<file path="config.mk">
export PLATFORM = ihp-sg13g2
export DESIGN_NAME = alu_issue_ctrl
export DESIGN_NICKNAME = d
export VERILOG_FILES = /design/src/rtl/alu_issue_ctrl.sv
export SDC_FILE = /design/constraint.sdc
export NUM_CORES = 1
export LEC_CHECK = 0
export ABC_AREA = 0
export CELL_PAD_IN_SITES_DETAIL_PLACEMENT = 2
export CELL_PAD_IN_SITES_GLOBAL_PLACEMENT = 2
export CORE_MARGIN = 22
export CORE_UTILIZATION = 48
export DETAILED_ROUTE_END_ITERATION = 10
export DONT_BUFFER_PORTS = 1
export PLACE_DENSITY_LB_ADDON = 0.1
export SLEW_MARGIN = 40
export SYNTH_ARGS = -nofsm -noshare
export SYNTH_HDL_FRONTEND = slang
export SYNTH_SLANG_ARGS = --single-unit
</file>
<file path="constraint.sdc">
create_clock -name clk -period 1.8 [get_ports clk]
set_input_delay 0.36 -clock clk [delete_from_list [all_inputs] [get_ports clk]]
set_output_delay 0.36 -clock clk [all_outputs]
set_load 0.05 [all_outputs]
</file>
<file path="src/rtl/alu_issue_ctrl.sv">
// alu_issue_ctrl: issue controller for a 16-bit ALU with an 8x16 register file.
// Accepts instructions over valid/ready, drives registered ALU operands for
// one EXEC cycle, captures the 32-bit result, writes the low half back and
// presents result plus flags on a valid/ready result port.
// Optional retire/illegal statistics counters: define ALU_ISSUE_STATS_EN.
//
// Handshake: a transfer happens on a rising edge where valid and ready are
// both high; a producer holds valid and its payload until that edge, and
// ready never depends combinationally on valid (both ready/valid are registers).
module alu_issue_ctrl #(
    parameter int               DW       = 16,
    parameter int               RW       = 32,
    parameter logic [DW-1:0]    RF_RESET = 16'h0000
) (
    input  logic          clk,
    input  logic          rst,
    input  logic          instr_valid,
    output logic          instr_ready,
    input  logic [15:0]   instr,
    output logic [DW-1:0] alu_a,
    output logic [DW-1:0] alu_b,
    output logic [2:0]    alu_op,
    input  logic [RW-1:0] alu_out,
    output logic          res_valid,
    input  logic          res_ready,
    output logic [RW-1:0] res_data,
    output logic [2:0]    res_rd,
    output logic          res_zero,
    output logic          res_carry,
    output logic          res_err
`ifdef ALU_ISSUE_STATS_EN
    ,
    output logic [15:0]   retired_cnt,
    output logic [15:0]   illegal_cnt
`endif
);

    typedef enum logic [1:0] {
        IDLE = 2'd0,
        EXEC = 2'd1,
        WB   = 2'd2
    } state_t;

    localparam logic [2:0] OP_ADD = 3'b000;
    localparam logic [2:0] OP_SUB = 3'b001;
    localparam logic [2:0] OP_AND = 3'b010;
    localparam logic [2:0] OP_OR  = 3'b011;
    localparam logic [2:0] OP_XOR = 3'b100;
    localparam logic [2:0] OP_LDI = 3'b111;

    state_t        state_q;
    logic          instr_ready_q;
    logic [2:0]    op_q;
    logic [2:0]    rd_q;
    logic [9:0]    imm_q;
    logic [DW-1:0] alu_a_q;
    logic [DW-1:0] alu_b_q;
    logic [2:0]    alu_op_q;
    logic          res_valid_q;
    logic [RW-1:0] res_data_q;
    logic [2:0]    res_rd_q;
    logic          res_zero_q;
    logic          res_carry_q;
    logic          res_err_q;
    logic [DW-1:0] rf_q [8];
`ifdef ALU_ISSUE_STATS_EN
    logic [15:0]   retired_cnt_q;
    logic [15:0]   illegal_cnt_q;
`endif

    logic [RW-1:0] res_data_d;
    logic          res_zero_d;
    logic          res_carry_d;
    logic          res_err_d;
    logic          rf_we_d;

    // Result and flags that EXEC will capture, selected by the latched opcode.
    always_comb begin
        res_data_d  = '0;
        res_carry_d = 1'b0;
        res_err_d   = 1'b0;
        rf_we_d     = 1'b0;
        case (op_q)
            OP_ADD, OP_SUB: begin
                res_data_d  = alu_out;
                res_carry_d = alu_out[16];
                rf_we_d     = 1'b1;
            end
            OP_AND, OP_OR, OP_XOR: begin
                res_data_d = alu_out;
                rf_we_d    = 1'b1;
            end
            OP_LDI: begin
                res_data_d = {{(RW-10){1'b0}}, imm_q};
                rf_we_d    = 1'b1;
            end
            default: begin
                res_err_d = 1'b1;
            end
        endcase
        res_zero_d = (res_data_d[DW-1:0] == '0);
    end

    // Issue FSM: accept, execute for one cycle, then hold the result until taken.
    always_ff @(posedge clk) begin
        if (rst) begin
            state_q       <= IDLE;
            instr_ready_q <= 1'b1;
            op_q          <= '0;
            rd_q          <= '0;
            imm_q         <= '0;
            alu_a_q       <= '0;
            alu_b_q       <= '0;
            alu_op_q      <= '0;
            res_valid_q   <= 1'b0;
            res_data_q    <= '0;
            res_rd_q      <= '0;
            res_zero_q    <= 1'b0;
            res_carry_q   <= 1'b0;
            res_err_q     <= 1'b0;
            for (int i = 0; i < 8; i++) begin
                rf_q[i] <= RF_RESET;
            end
`ifdef ALU_ISSUE_STATS_EN
            retired_cnt_q <= '0;
            illegal_cnt_q <= '0;
`endif
        end else begin
            case (state_q)
                IDLE: begin
                    if (instr_valid && instr_ready_q) begin
                        op_q          <= instr[15:13];
                        rd_q          <= instr[12:10];
                        imm_q         <= instr[9:0];
                        instr_ready_q <= 1'b0;
                        state_q       <= EXEC;
                        // Only real ALU ops touch the ALU ports; LDI/illegal leave them alone.
                        if (instr[15:13] <= OP_XOR) begin
                            alu_a_q  <= rf_q[instr[9:7]];
                            alu_b_q  <= rf_q[instr[6:4]];
                            alu_op_q <= instr[15:13];
                        end
                    end
                end
                EXEC: begin
                    res_data_q  <= res_data_d;
                    res_rd_q    <= rd_q;
                    res_zero_q  <= res_zero_d;
                    res_carry_q <= res_carry_d;
                    res_err_q   <= res_err_d;
                    res_valid_q <= 1'b1;
                    if (rf_we_d) begin
                        rf_q[rd_q] <= res_data_d[DW-1:0];
                    end
                    state_q <= WB;
                end
                WB: begin
                    if (res_ready) begin
                        res_valid_q   <= 1'b0;
                        instr_ready_q <= 1'b1;
                        state_q       <= IDLE;
`ifdef ALU_ISSUE_STATS_EN
                        retired_cnt_q <= retired_cnt_q + 16'd1;
                        if (res_err_q) begin
                            illegal_cnt_q <= illegal_cnt_q + 16'd1;
                        end
`endif
                    end
                end
                default: state_q <= IDLE;
            endcase
        end
    end

    assign instr_ready = instr_ready_q;
    assign alu_a       = alu_a_q;
    assign alu_b       = alu_b_q;
    assign alu_op      = alu_op_q;
    assign res_valid   = res_valid_q;
    assign res_data    = res_data_q;
    assign res_rd      = res_rd_q;
    assign res_zero    = res_zero_q;
    assign res_carry   = res_carry_q;
    assign res_err     = res_err_q;
`ifdef ALU_ISSUE_STATS_EN
    assign retired_cnt = retired_cnt_q;
    assign illegal_cnt = illegal_cnt_q;
`endif

endmodule

</file>
-- Word level (Yosys, flattened, before mapping)
Memory sizes are Yosys's and may differ from the RTL's. A register that Yosys moved wholly into a read port is not among the register bits.
Cells that the tools add are included.
- memories kept: 1
- RAM bits: 128
- word-level logic and storage cells: 59
- input bits: 52
- bits in registers: 61
- eq/ne operators: 9
- muxes and demuxes: 21
- reduce and logical (&&, ||, !) cells: 15
- magnitude comparators: 1
- memories (memory ; depth ; bits a word ; read ports ; clocked after memory_dff ; wr ports ; line ; RTL):
    rf_q ; 8 ; 16 ; 2 ; 2 ; 8 ; 65 ; logic [DW-1:0] rf_q [8];
- operator list (kind ; count):
    32-bit one-hot mux with 2 select lines ; 1
    16-bit zero test ; 1
    16-bit two-way mux ; 1
    16-bit OR reduction ; 1
    1-bit two-way mux ; 13
    3-bit by 2-bit == test with 1-bit output, second input constant ; 2
    3-bit == test, second input constant ; 2
    2-bit one-hot mux with 3 select lines ; 1
    2-bit AND reduction ; 3
    3-bit AND reduction ; 2
    6-bit OR reduction ; 1
    5-bit OR reduction ; 1
    2-bit two-way mux ; 2
    2-bit inequality test, second input constant ; 2
    1-bit one-hot mux with 2 select lines ; 2
    2-bit nonzero test ; 2
    3-bit by 1-bit == test with 1-bit output, second input constant ; 1
    3-bit <= comparator, second input constant ; 1
    3-bit zero test ; 1
    3-bit two-way mux ; 1
    2-bit by 1-bit == test with 1-bit output, second input constant ; 1
    2-bit == test, second input constant ; 1
    2-bit zero test ; 1
    2-bit OR reduction ; 1
    1-bit logical AND ; 1

-- Longest topological paths before layout
Gate-level depths: netlist of the first run.
- depth after elaboration: 9
- gate-level depth with buffers: 8
- mapped depth without buffers: 4

-- Worst setup path after synthesis of the first run
Ideal clock, no wire load.
- kind: input to register
- from: input instr[9]
- to: register alu_a_q[3], in the netlist alu_a[3], read port of rf_q
- setup slack: 575 ps
- arrival: 1097 ps
- required time: 1672 ps
- cell stages on the path: 5
- setup time: 128 ps
- cell sequence: buf_2 -> buf_2 -> mux4_1 -> a21oi_1 -> a21oi_1
- RTL lines (element ; line ; RTL):
    start: declaration ; 19 ; input logic [15:0] instr,
    end: declaration ; 56 ; logic [DW-1:0] alu_a_q;

==> impl_metrics.py, run 1 <==
metrics = {
    "cells_and_area": {
        "n_fill_cell": 2552,
        "area_delta_synth_final_pct": 11.78,
        "drive_gt1_share_pct": 3.978,
        "antenna_cells": 0,
        "nets": 1310,
        "design_area_um2": 23800,
    },
    "worst_setup_path": {
        "crit_path_max_fanout": 7,
        "rr_worst_depth": 5,
        "arrival_ns": 1.67,
        "crit_required_ns": 1.98,
        "startpoint": "state_q[0]",
        "r2r_start": "state_q[0]",
        "r2r_end": "rf_q[7][0]",
        "endpoint": "rf_q[7][0]",
        "path_class": "register to register",
        "startpoint_type": "register",
        "end_kind": "register",
        "regToRegSetupSlack_ns": 0.31,
    },
    "synth": {
        "ys_warn_count": 1,
        "synthMuxAreaShare_pct": 22.36,
        "synth_compound_area_share_pct": 7.277,
        "synth_cells": 1031,
        "synth_cell_types": 33,
        "synth-xor-area-share_pct": 0.06817,
        "synth_area_leaders": "dfrbpq_1 (51%), mux4_1 (11%), mux2_1 (11%)",
        "yosysSeqAreaShare_pct": 50.85,
        "syn_area_um2": 21290,
        "syn_area_per_cell_um2": 20.65,
        "yosys.area.top_type_share_pct": 50.85,
        "synth_top_area_cell": "dfrbpq_1",
        "ys_ff_latch": 221,
        "synthFlopType": "dfrbpq_1",
        "synth.most_common_cell": "dfrbpq_1",
        "synth_commonest_cells": "dfrbpq_1 (221), nor2b_1 (165), mux2_1 (128)",
        "yosys.area_share.simple_pct": 13.99,
        "synth_comb_area_leader": "multiplexers",
    },
    "sta": {
        "fin_crit_ns": 1.488,
        "fin_skew_ns": 0.009077,
        "setup_violations": 0,
        "tns_ns": 0,
        "timing.fmax_mhz": 671.9,
        "fin_crit_sh_pct": 82.69,
        "hold_violations": 0,
        "hold_ws_ns": 0.1237,
        "rsz0062_at_grt": "false",
        "slew_violations": 0,
        "fanout_violations": 0,
        "slew_headroom_pct": 86.71,
        "tightestPinTransition_ns": 0.3333,
    },
    "placement": {
        "io_buffers": 0,
        "place_hpwl_mm": 32.09,
        "place_congestion": 0.5409,
        "place_area_um2": 22390,
    },
    "drt": {
        "wl_metal4_um": 172,
        "routedLengthmetal2_mm": 23.38,
        "dr_wl_metal3_mm": 21.65,
        "num_vias": 7755,
        "wl_per_cell_um": 35.96,
        "top_layer": "Metal4",
        "final_antenna_net_count": 0,
        "wl_mm": 45.20,
        "viasPerCell": 6.169,
        "drcViolationCount": 0,
        "drtIter0Drc": 311,
        "first_pass_iters": 4,
    },
    "cts": {
        "cts_resized": 0,
        "worstSkewPairLatency_ns": 0.31,
        "cts_made_buffers": 33,
        "cts_max_level": 2,
        "clock-sinks": 221,
        "postCtsHoldBufs": 0,
        "cts_setup_buffers": 0,
        "root_buffer": "buf_8",
        "cts.clk_slew.worst_paths_ns": 0.03,
        "cts_tree": "done",
        "clock_path_buffers": 3,
    },
    "power_and_ir_drop": {
        "p_leak_nw": 1342,
        "irDropWorstVdd_uv": 11350,
        "powerDensity_nw_per_um2": 486.1,
    },
    "die": {
        "initial_core_util_pct": 48.71,
        "taps": 0,
        "die-width_um": 254.6,
        "placementRows": 55,
        "io_pins": 127,
        "dieArea_um2": 64830,
        "coreArea_um2": 43710,
        "fp.dieH_um": 254.6,
    },
    "global_routing": {
        "grt_max_degree": 190,
        "grt_pass1_wl_mm": 68.39,
        "track_usage_pct": 9.219,
        "antenna_found_initial": 0,
        "overflow": 0,
        "first_global_vias": 8931,
    },
    "worst_hold_path": {
        "worstHoldPathType": "input pin to register",
    },
    "job": {
        "cap_violations": 0,
    },
    "status": {
        "status": "finished, final reports clean",
    },
}
how the worst min path moves through the flow:
| stage | slack, ns | cells past startpoint | to | from |
|---|---|---|---|---|
| CTS | 0.13 | 1 | res_valid | res_ready |
| global placement | 0.29 | 2 | imm_q[4] | imm_q[4] |
| floorplan | 0.28 | 2 | imm_q[4] | imm_q[4] |
| global route | 0.12 | 1 | res_valid | res_ready |
| finish | 0.12 | 1 | res_data[11] | rst |
| detailed placement | 0.31 | 2 | imm_q[7] | imm_q[7] |
area by class of cell:
type | instances | area (µm²) | share of cell area (%)
Clock buffer | 34 | 1412 | 5.931
Inverter | 5 | 29.03 | 0.1220
Tie cell | 221 | 1604 | 6.739
Sequential cell | 221 | 10830 | 45.49
Timing Repair Buffer | 83 | 624.2 | 2.623
Multi-Input combinational cell | 693 | 9304 | 39.09
critical path, stage by stage (launching register included):
cell and delay (ns):
dfrbpq_1 0.23, nor2b_2 0.27, nand2_2 0.14, or4_1 0.27
buf_1 0.26, mux2_1 0.20
layout by cell type (no fill, tap or decap), drive strengths merged:
cell type  Yosys  layout
mux4          64      64
inv            5       5
xor2           1       1
nor2          26      26
buf          111     117
and3           3       3
and2          10      10
nor4           5       5
o21ai         39      39
a221oi         2       2
tiehi          1     221
nor2b        166     166
a21oi        112     112
nor3          15      15
or4            1       1
nand3         16      16
and4          10      10
mux2         128     128
nand2b         3       3
dfrbpq       221     221
a21o          11      11
nand4          7       7
nand2         73      73
a22oi          1       1
logic make-up (layout without fill, tap and decap cells):
group / Yosys count / in the layout
and+or+nand+nor: 335 / 335
DFF: 221 / 221
muxes: 192 / 192
AOI/OAI and AO/OA: 165 / 165
buffers and inverters: 116 / 122
other: 1 / 221
xor gates and xnor gates: 1 / 1
flip-flops by register name (all words and copies together), names as in the netlist:
register / count
alu_a: 16
alu_b: 16
alu_op: 3
imm_q: 10
instr_ready: 1
op_q: 3
rd_q: 3
res_carry: 1
res_data: 32
res_err: 1
res_rd: 3
res_valid: 1
res_zero: 1
rf_q: 128
state_q: 2
report_power, final:
group          internal, mW  switching [mW]  total [mW]
logic                 0.272           0.283       0.555
registers              6.86           0.247        7.10
clock network          2.49            1.42        3.91
per-stage QoR:
stage	utilization, %	worst slack [ns]	cells	total power [mW]
2_1_floorplan	-	0.5746	1251	7.674
3_3_place_gp	51.22	0.3254	1223	7.702
3_5_place_dp	51.22	0.3396	1223	7.717
4_1_cts	54.45	0.3176	1257	11.62
5_1_grt	54.45	0.1973	1257	11.86
6_report	54.45	0.3116	1257	11.57
layer usage:
layer / global-route usage [%] / vias to the layer above
Metal5: 0 / -
Metal3: 15.63 / 22
Metal1: - / 4105
Metal2: 21.86 / 3628
Metal4: 0 / 0
(Power assumes the default switching activity.)
==> run 2: changes to the inputs <==
--- a/config.mk
+++ b/config.mk
@@ -9,7 +9,7 @@
 export CELL_PAD_IN_SITES_DETAIL_PLACEMENT = 2
 export CELL_PAD_IN_SITES_GLOBAL_PLACEMENT = 2
 export CORE_MARGIN = 22
-export CORE_UTILIZATION = 48
+export CORE_UTILIZATION = 41
 export DETAILED_ROUTE_END_ITERATION = 10
 export DONT_BUFFER_PORTS = 1
 export PLACE_DENSITY_LB_ADDON = 0.1
==> constraint.sdc (replaced) <==
create_clock -name clk -period 1.2 [get_ports clk]
set_input_delay 0.24 -clock clk [delete_from_list [all_inputs] [get_ports clk]]
set_output_delay 0.24 -clock clk [all_outputs]
set_load 0.05 [all_outputs]
==> run 2 against run 1 <==
Against the previous run: the run now ends with negative hold slack unresolved; routed wire length up 4.0%; sequential share of layout area fell by 2.1 points; clock skew decreased by 0.0017 ns; clock-buffer cell count unchanged; sequential power is 51% higher; core utilization is 6.0 points lower; non-clock buffer count up 39; global-route usage shrank 0.86 points; die area grew 14%; total power up 51%; design area increased by 5.0%; clock power up 50%.
==> impl_metrics.py, run 2 (synthesized netlist as in run 1, its figures left out) <==
metrics = {
    "cells_and_area": {
        "layout_common_cells": "tiehi (221), dfrbpq_1 (216), nor2b_1 (164), mux2_1 (128), a21oi_1 (112)",
        "largest_reg_flops": 128,
        "drive_gt1_share_pct": 9.336,
        "layout_commonest_cell": "tiehi",
        "design_area_um2": 24990,
        "n_fill_cell": 3098,
        "largest_register": "rf_q",
        "area_delta_synth_final_pct": 17.38,
        "antenna_cells": 0,
        "nets": 1349,
    },
    "worst_setup_path": {
        "r2r_end": "rf_q[3][9]",
        "crit_required_ns": 1.39,
        "arrival_ns": 1.38,
        "path_class": "register to register",
        "slowest_delay_ns": 0.20,
        "regToRegSetupSlack_ns": 0.009,
        "end_kind": "register",
        "r2r_start": "op_q[1]",
        "cpMaxStageDelayCell": "dfrbpq_2",
        "cp_cell_sequence": "xor2_1 -> buf_1 -> nand2_2 -> buf_1 -> nand4_1 -> buf_4 -> buf_16 -> mux2_1",
        "crit_path_max_fanout": 7,
        "cpMostUsedCell": "buf_1",
        "startpoint_type": "register",
        "rr_worst_depth": 8,
    },
    "global_routing": {
        "grt_pass1_wl_mm": 69.90,
        "overflow": 0,
        "track_usage_pct": 8.363,
        "antenna_found_initial": 0,
        "grt_max_degree": 190,
        "first_global_vias": 8865,
    },
    "drt": {
        "drcViolationCount": 0,
        "num_vias": 7830,
        "wl_metal4_um": 396,
        "viasPerCell": 6.042,
        "first_pass_iters": 4,
        "dr_wl_metal3_mm": 23.08,
        "top_layer": "Metal4",
        "wl_per_cell_um": 36.26,
        "final_antenna_net_count": 0,
        "drtIter0Drc": 239,
        "routedLengthmetal2_mm": 23.52,
        "wl_mm": 47.00,
    },
    "sta": {
        "fin_skew_ns": 0.007368,
        "timing.fmax_mhz": 839.9,
        "rsz0062_at_grt": "true",
        "hold_ws_ns": -0.0005445,
        "tns_ns": 0,
        "setup_violations": 0,
        "fanout_violations": 0,
        "layout_setup_ws_ns": 0.009349,
        "slew_headroom_pct": 85.73,
        "fin_crit_sh_pct": 99.22,
        "fin_crit_ns": 1.191,
        "hold_violations": 1,
        "slew_violations": 0,
        "tightestPinTransition_ns": 0.3579,
    },
    "die": {
        "io_pins": 127,
        "coreArea_um2": 51600,
        "die-width_um": 271.9,
        "initial_core_util_pct": 41.26,
        "taps": 0,
        "placementRows": 60,
        "dieArea_um2": 73920,
        "fp.dieH_um": 271.9,
    },
    "cts": {
        "root_buffer": "buf_8",
        "clock-sinks": 221,
        "cts.clk_slew.worst_paths_ns": 0.03,
        "cts_max_level": 2,
        "worstSkewPairLatency_ns": 0.31,
        "cts_tree": "done",
        "clock_path_buffers": 3,
        "cts_made_buffers": 33,
    },
    "placement": {
        "place_area_um2": 23000,
        "preCtsSetupSlack_ns": -0.06932,
        "io_buffers": 0,
        "place_congestion": 0.5340,
        "place_hpwl_mm": 33.11,
    },
    "status": {
        "violations": "negative hold slack",
        "status": "finished with violations",
    },
    "power_and_ir_drop": {
        "total_power_mw": 17.49,
        "irDropWorstVdd_uv": 12460,
        "p_leak_nw": 1781,
        "powerDensity_nw_per_um2": 699.6,
    },
    "worst_hold_path": {
        "hold_start": "rst",
        "worstHoldPathCells": 1,
        "worstHoldPathType": "input pin to register",
        "worstHoldEndpoint": "res_data[12]",
    },
    "job": {
        "cap_violations": 0,
    },
}
run 2: worst max path at each step:
stage                      from           to  cells after the start
finish                  op_q[1]   rf_q[3][9]                      8
global route         state_q[1]  rf_q[1][14]                      7
CTS                  state_q[1]   rf_q[6][6]                      6
detailed placement          rst   rf_q[2][6]                      4
global placement            rst   rf_q[2][9]                      4
floorplan           instr_ready     alu_a[0]                      6
run 2: metrics by stage:
stage | util, % | std cells
final | 48.44 | 1296
after global routing | 48.44 | 1296
after CTS | 47.37 | 1278
after detailed placement | 44.58 | 1243
after global placement | 44.58 | 1243
after floorplan | - | 1251
run 2: layout make-up:
type                            instances  area (µm²)  share of cell area (%)
Timing Repair Buffer                  122        1798                   7.194
Multi-Input combinational cell        693        9315                   37.27
Tie cell                              221        1604                   6.417
Sequential cell                       221       10840                   43.35
Clock buffer                           34        1412                   5.648
Inverter                                5       29.03                  0.1162
run 2: timing repair:
item                                    CTS  global route
pin swaps                                 4             8
endpoints found under the setup margin   38           145
resized for setup                         6            44
setup buffers                             1            17
hold endpoints to repair                  0             1
hold buffers                              0             1
run 2: power by group:
group          switching (mW)  internal, mW
registers               0.364          10.3
clock network            2.14          3.74
logic                   0.441         0.515
total                    2.95          14.5
run 2: worst max-delay path, delay by kind of cell, from the launching register on:
family	cells	cell delay (ns)
simple gates	2	0.15
xor+xnor	1	0.13
flops	1	0.20
mux	1	0.15
buf+inv	4	0.44
run 2: per-layer routing:
metal | vias to the layer above | track usage (%)
Metal1 | 4186 | -
Metal2 | 3608 | 19.07
Metal3 | 36 | 14.78
Metal4 | 0 | 0
Metal5 | - | 0
==> run 3: changes to the inputs <==
==> constraint.sdc (replaced) <==
create_clock -name clk -period 1.2 [get_ports clk]
set_input_delay 0 -clock clk [delete_from_list [all_inputs] [get_ports clk]]
set_output_delay 0 -clock clk [all_outputs]
set_load 0.05 [all_outputs]
==> run 3 against run 2 <==
Against the previous run: the flow finishes with violations (negative hold slack, max-fanout violations); critical path depth decreased by 2; routed wire length grew 15%; flip-flop and latch count stayed put; worst hold slack got worse by 0.052 ns; setup slack hardly changed; first-iteration DRC count is 27% higher; fmax about the same; cell count grew 15%; clock-buffer cell count unchanged; critical endpoint is now rf_q[6][6]; sequential share of layout area fell by 4.8 points; highest routed layer unchanged; global-route usage rose by 0.93 points; die area unchanged; critical path type unchanged.
==> impl_metrics.py, run 3 (synthesized netlist as in run 1, its figures left out) <==
metrics = {
    "status": {
        "status": "finished with violations",
        "violations": "negative hold slack, max-fanout violations",
    },
    "global_routing": {
        "grt_max_degree": 190,
        "first_global_vias": 9780,
        "grt_pass1_wl_mm": 77.96,
        "antenna_found_initial": 0,
        "track_usage_pct": 9.296,
        "overflow": 0,
    },
    "worst_hold_path": {
        "worstHoldEndpoint": "rf_q[5][10]",
        "hold_start": "rst",
        "worstHoldPathType": "input pin to register",
        "worstHoldPathCells": 2,
    },
    "sta": {
        "fin_crit_ns": 1.191,
        "fin_crit_sh_pct": 99.23,
        "timing.fmax_mhz": 839.8,
        "fanout_violations": 1,
        "slew_violations": 0,
        "tns_ns": 0,
        "setup_violations": 0,
        "hold_violations": 7,
        "slew_headroom_pct": 86.52,
        "rsz0062_at_grt": "true",
        "tightestPinTransition_ns": 0.3380,
        "hold_ws_ns": -0.05294,
        "fin_skew_ns": 0.005710,
    },
    "cells_and_area": {
        "layout_common_cells": "tiehi (221), dfrbpq_1 (216), dlygate4sd3_1 (185), nor2b_1 (160), mux2_1 (128)",
        "drive_gt1_share_pct": 9.900,
        "antenna_cells": 0,
        "fin_cells": 1495,
        "n_fill_cell": 2925,
        "nets": 1548,
        "layout_commonest_cell": "tiehi",
        "area_delta_synth_final_pct": 32.13,
        "largest_register": "rf_q",
        "largest_reg_flops": 128,
    },
    "die": {
        "io_pins": 127,
        "coreArea_um2": 51600,
        "placementRows": 60,
        "taps": 0,
        "die-width_um": 271.9,
        "initial_core_util_pct": 41.26,
        "fp.dieH_um": 271.9,
        "dieArea_um2": 73920,
    },
    "cts": {
        "cts_max_level": 2,
        "cts.clk_slew.worst_paths_ns": 0.03,
        "cts_made_buffers": 33,
        "clock-sinks": 221,
        "clock_path_buffers": 3,
        "cts_tree": "done",
        "worstSkewPairLatency_ns": 0.31,
        "root_buffer": "buf_8",
    },
    "drt": {
        "num_vias": 8741,
        "drtIter0Drc": 303,
        "first_pass_iters": 4,
        "final_antenna_net_count": 0,
        "drcViolationCount": 0,
        "wl_mm": 53.97,
        "viasPerCell": 5.847,
        "wl_per_cell_um": 36.10,
    },
    "placement": {
        "placedCellCount": 1248,
        "place_congestion": 0.5334,
        "place_hpwl_mm": 33.04,
        "io_buffers": 0,
    },
    "worst_setup_path": {
        "r2r_start": "op_q[1]",
        "regToRegSetupSlack_ns": 0.009,
        "end_kind": "register",
        "rr_worst_depth": 6,
        "startpoint_type": "register",
        "crit_required_ns": 1.39,
        "path_class": "register to register",
        "arrival_ns": 1.38,
        "crit_path_max_fanout": 8,
        "r2r_end": "rf_q[6][6]",
    },
    "power_and_ir_drop": {
        "p_leak_nw": 1659,
        "irDropWorstVdd_uv": 21180,
        "powerDensity_nw_per_um2": 633.4,
    },
    "job": {
        "cap_violations": 0,
    },
}
run 3: worst max-delay path by stage:
| stage | to | start | cells after the start | slack (ns) |
|---|---|---|---|---|
| floorplan | alu_a[0] | instr_ready | 6 | 0.07 |
| global placement | rf_q[5][7] | state_q[1] | 5 | -0.22 |
| detailed placement | rf_q[5][9] | state_q[1] | 5 | -0.22 |
| CTS | rf_q[6][8] | state_q[0] | 7 | 0.0009 |
| global route | rf_q[6][7] | op_q[1] | 6 | -0.05 |
| finish | rf_q[6][6] | op_q[1] | 6 | 0.009 |
run 3: through the flow:
| step | cell area [µm²] | worst slack [ns] | total power [mW] | utilization, % |
|---|---|---|---|---|
| global route | 28130 | -0.05237 | 18.25 | 54.52 |
| finish | 28130 | 0.009249 | 17.82 | 54.52 |
| CTS | 27610 | 0.0009336 | 17.78 | 53.50 |
| global placement | 23080 | -0.2189 | 11.66 | 44.73 |
| detailed placement | 23080 | -0.2166 | 11.68 | 44.73 |
| floorplan | 22890 | 0.07113 | 11.51 | - |
run 3: report_power, final:
part	switching [mW]	internal, mW	total (mW)
clock	2.22	3.74	5.96
sequential	0.352	10.3	10.6
combinational	0.568	0.656	1.22
total	3.14	14.7	17.8
run 3: layer usage:
metal | wire length, µm | global-route usage (%) | share of wire [%] | vias to the layer above
Metal1 | - | - | - | 4583
Metal5 | 0 | 0 | 0 | -
Metal3 | 24560 | 15.17 | 46 | 34
Metal2 | 29160 | 22.80 | 54 | 4124
Metal4 | 257 | 0.005895 | 0.48 | 0
run 3: worst max-delay path, stage by stage, from the launching register on:
cell and delay, ns:
dfrbpq_2 0.20, xor2_1 0.13, and2_2 0.15, nor4_2 0.20, buf_2 0.13, buf_8 0.09, mux2_1 0.16
run 3: repair_timing:
item | CTS | global route
hold buffers | 178 | 9
setup buffers | 11 | 9
resized for setup | 26 | 45
hold endpoints to repair | 217 | 60
pin swaps | 11 | 8
endpoints found under the setup margin | 145 | 173
run 3: final cells by class:
class | instances | area, µm² | share of cell area (%)
Multi-Input combinational cell | 693 | 9360 | 33.27
Inverter | 5 | 29.03 | 0.1032
Tie cell | 221 | 1604 | 5.701
Sequential cell | 221 | 10840 | 38.52
Clock buffer | 34 | 1412 | 5.018
Timing Repair Buffer | 321 | 4892 | 17.39
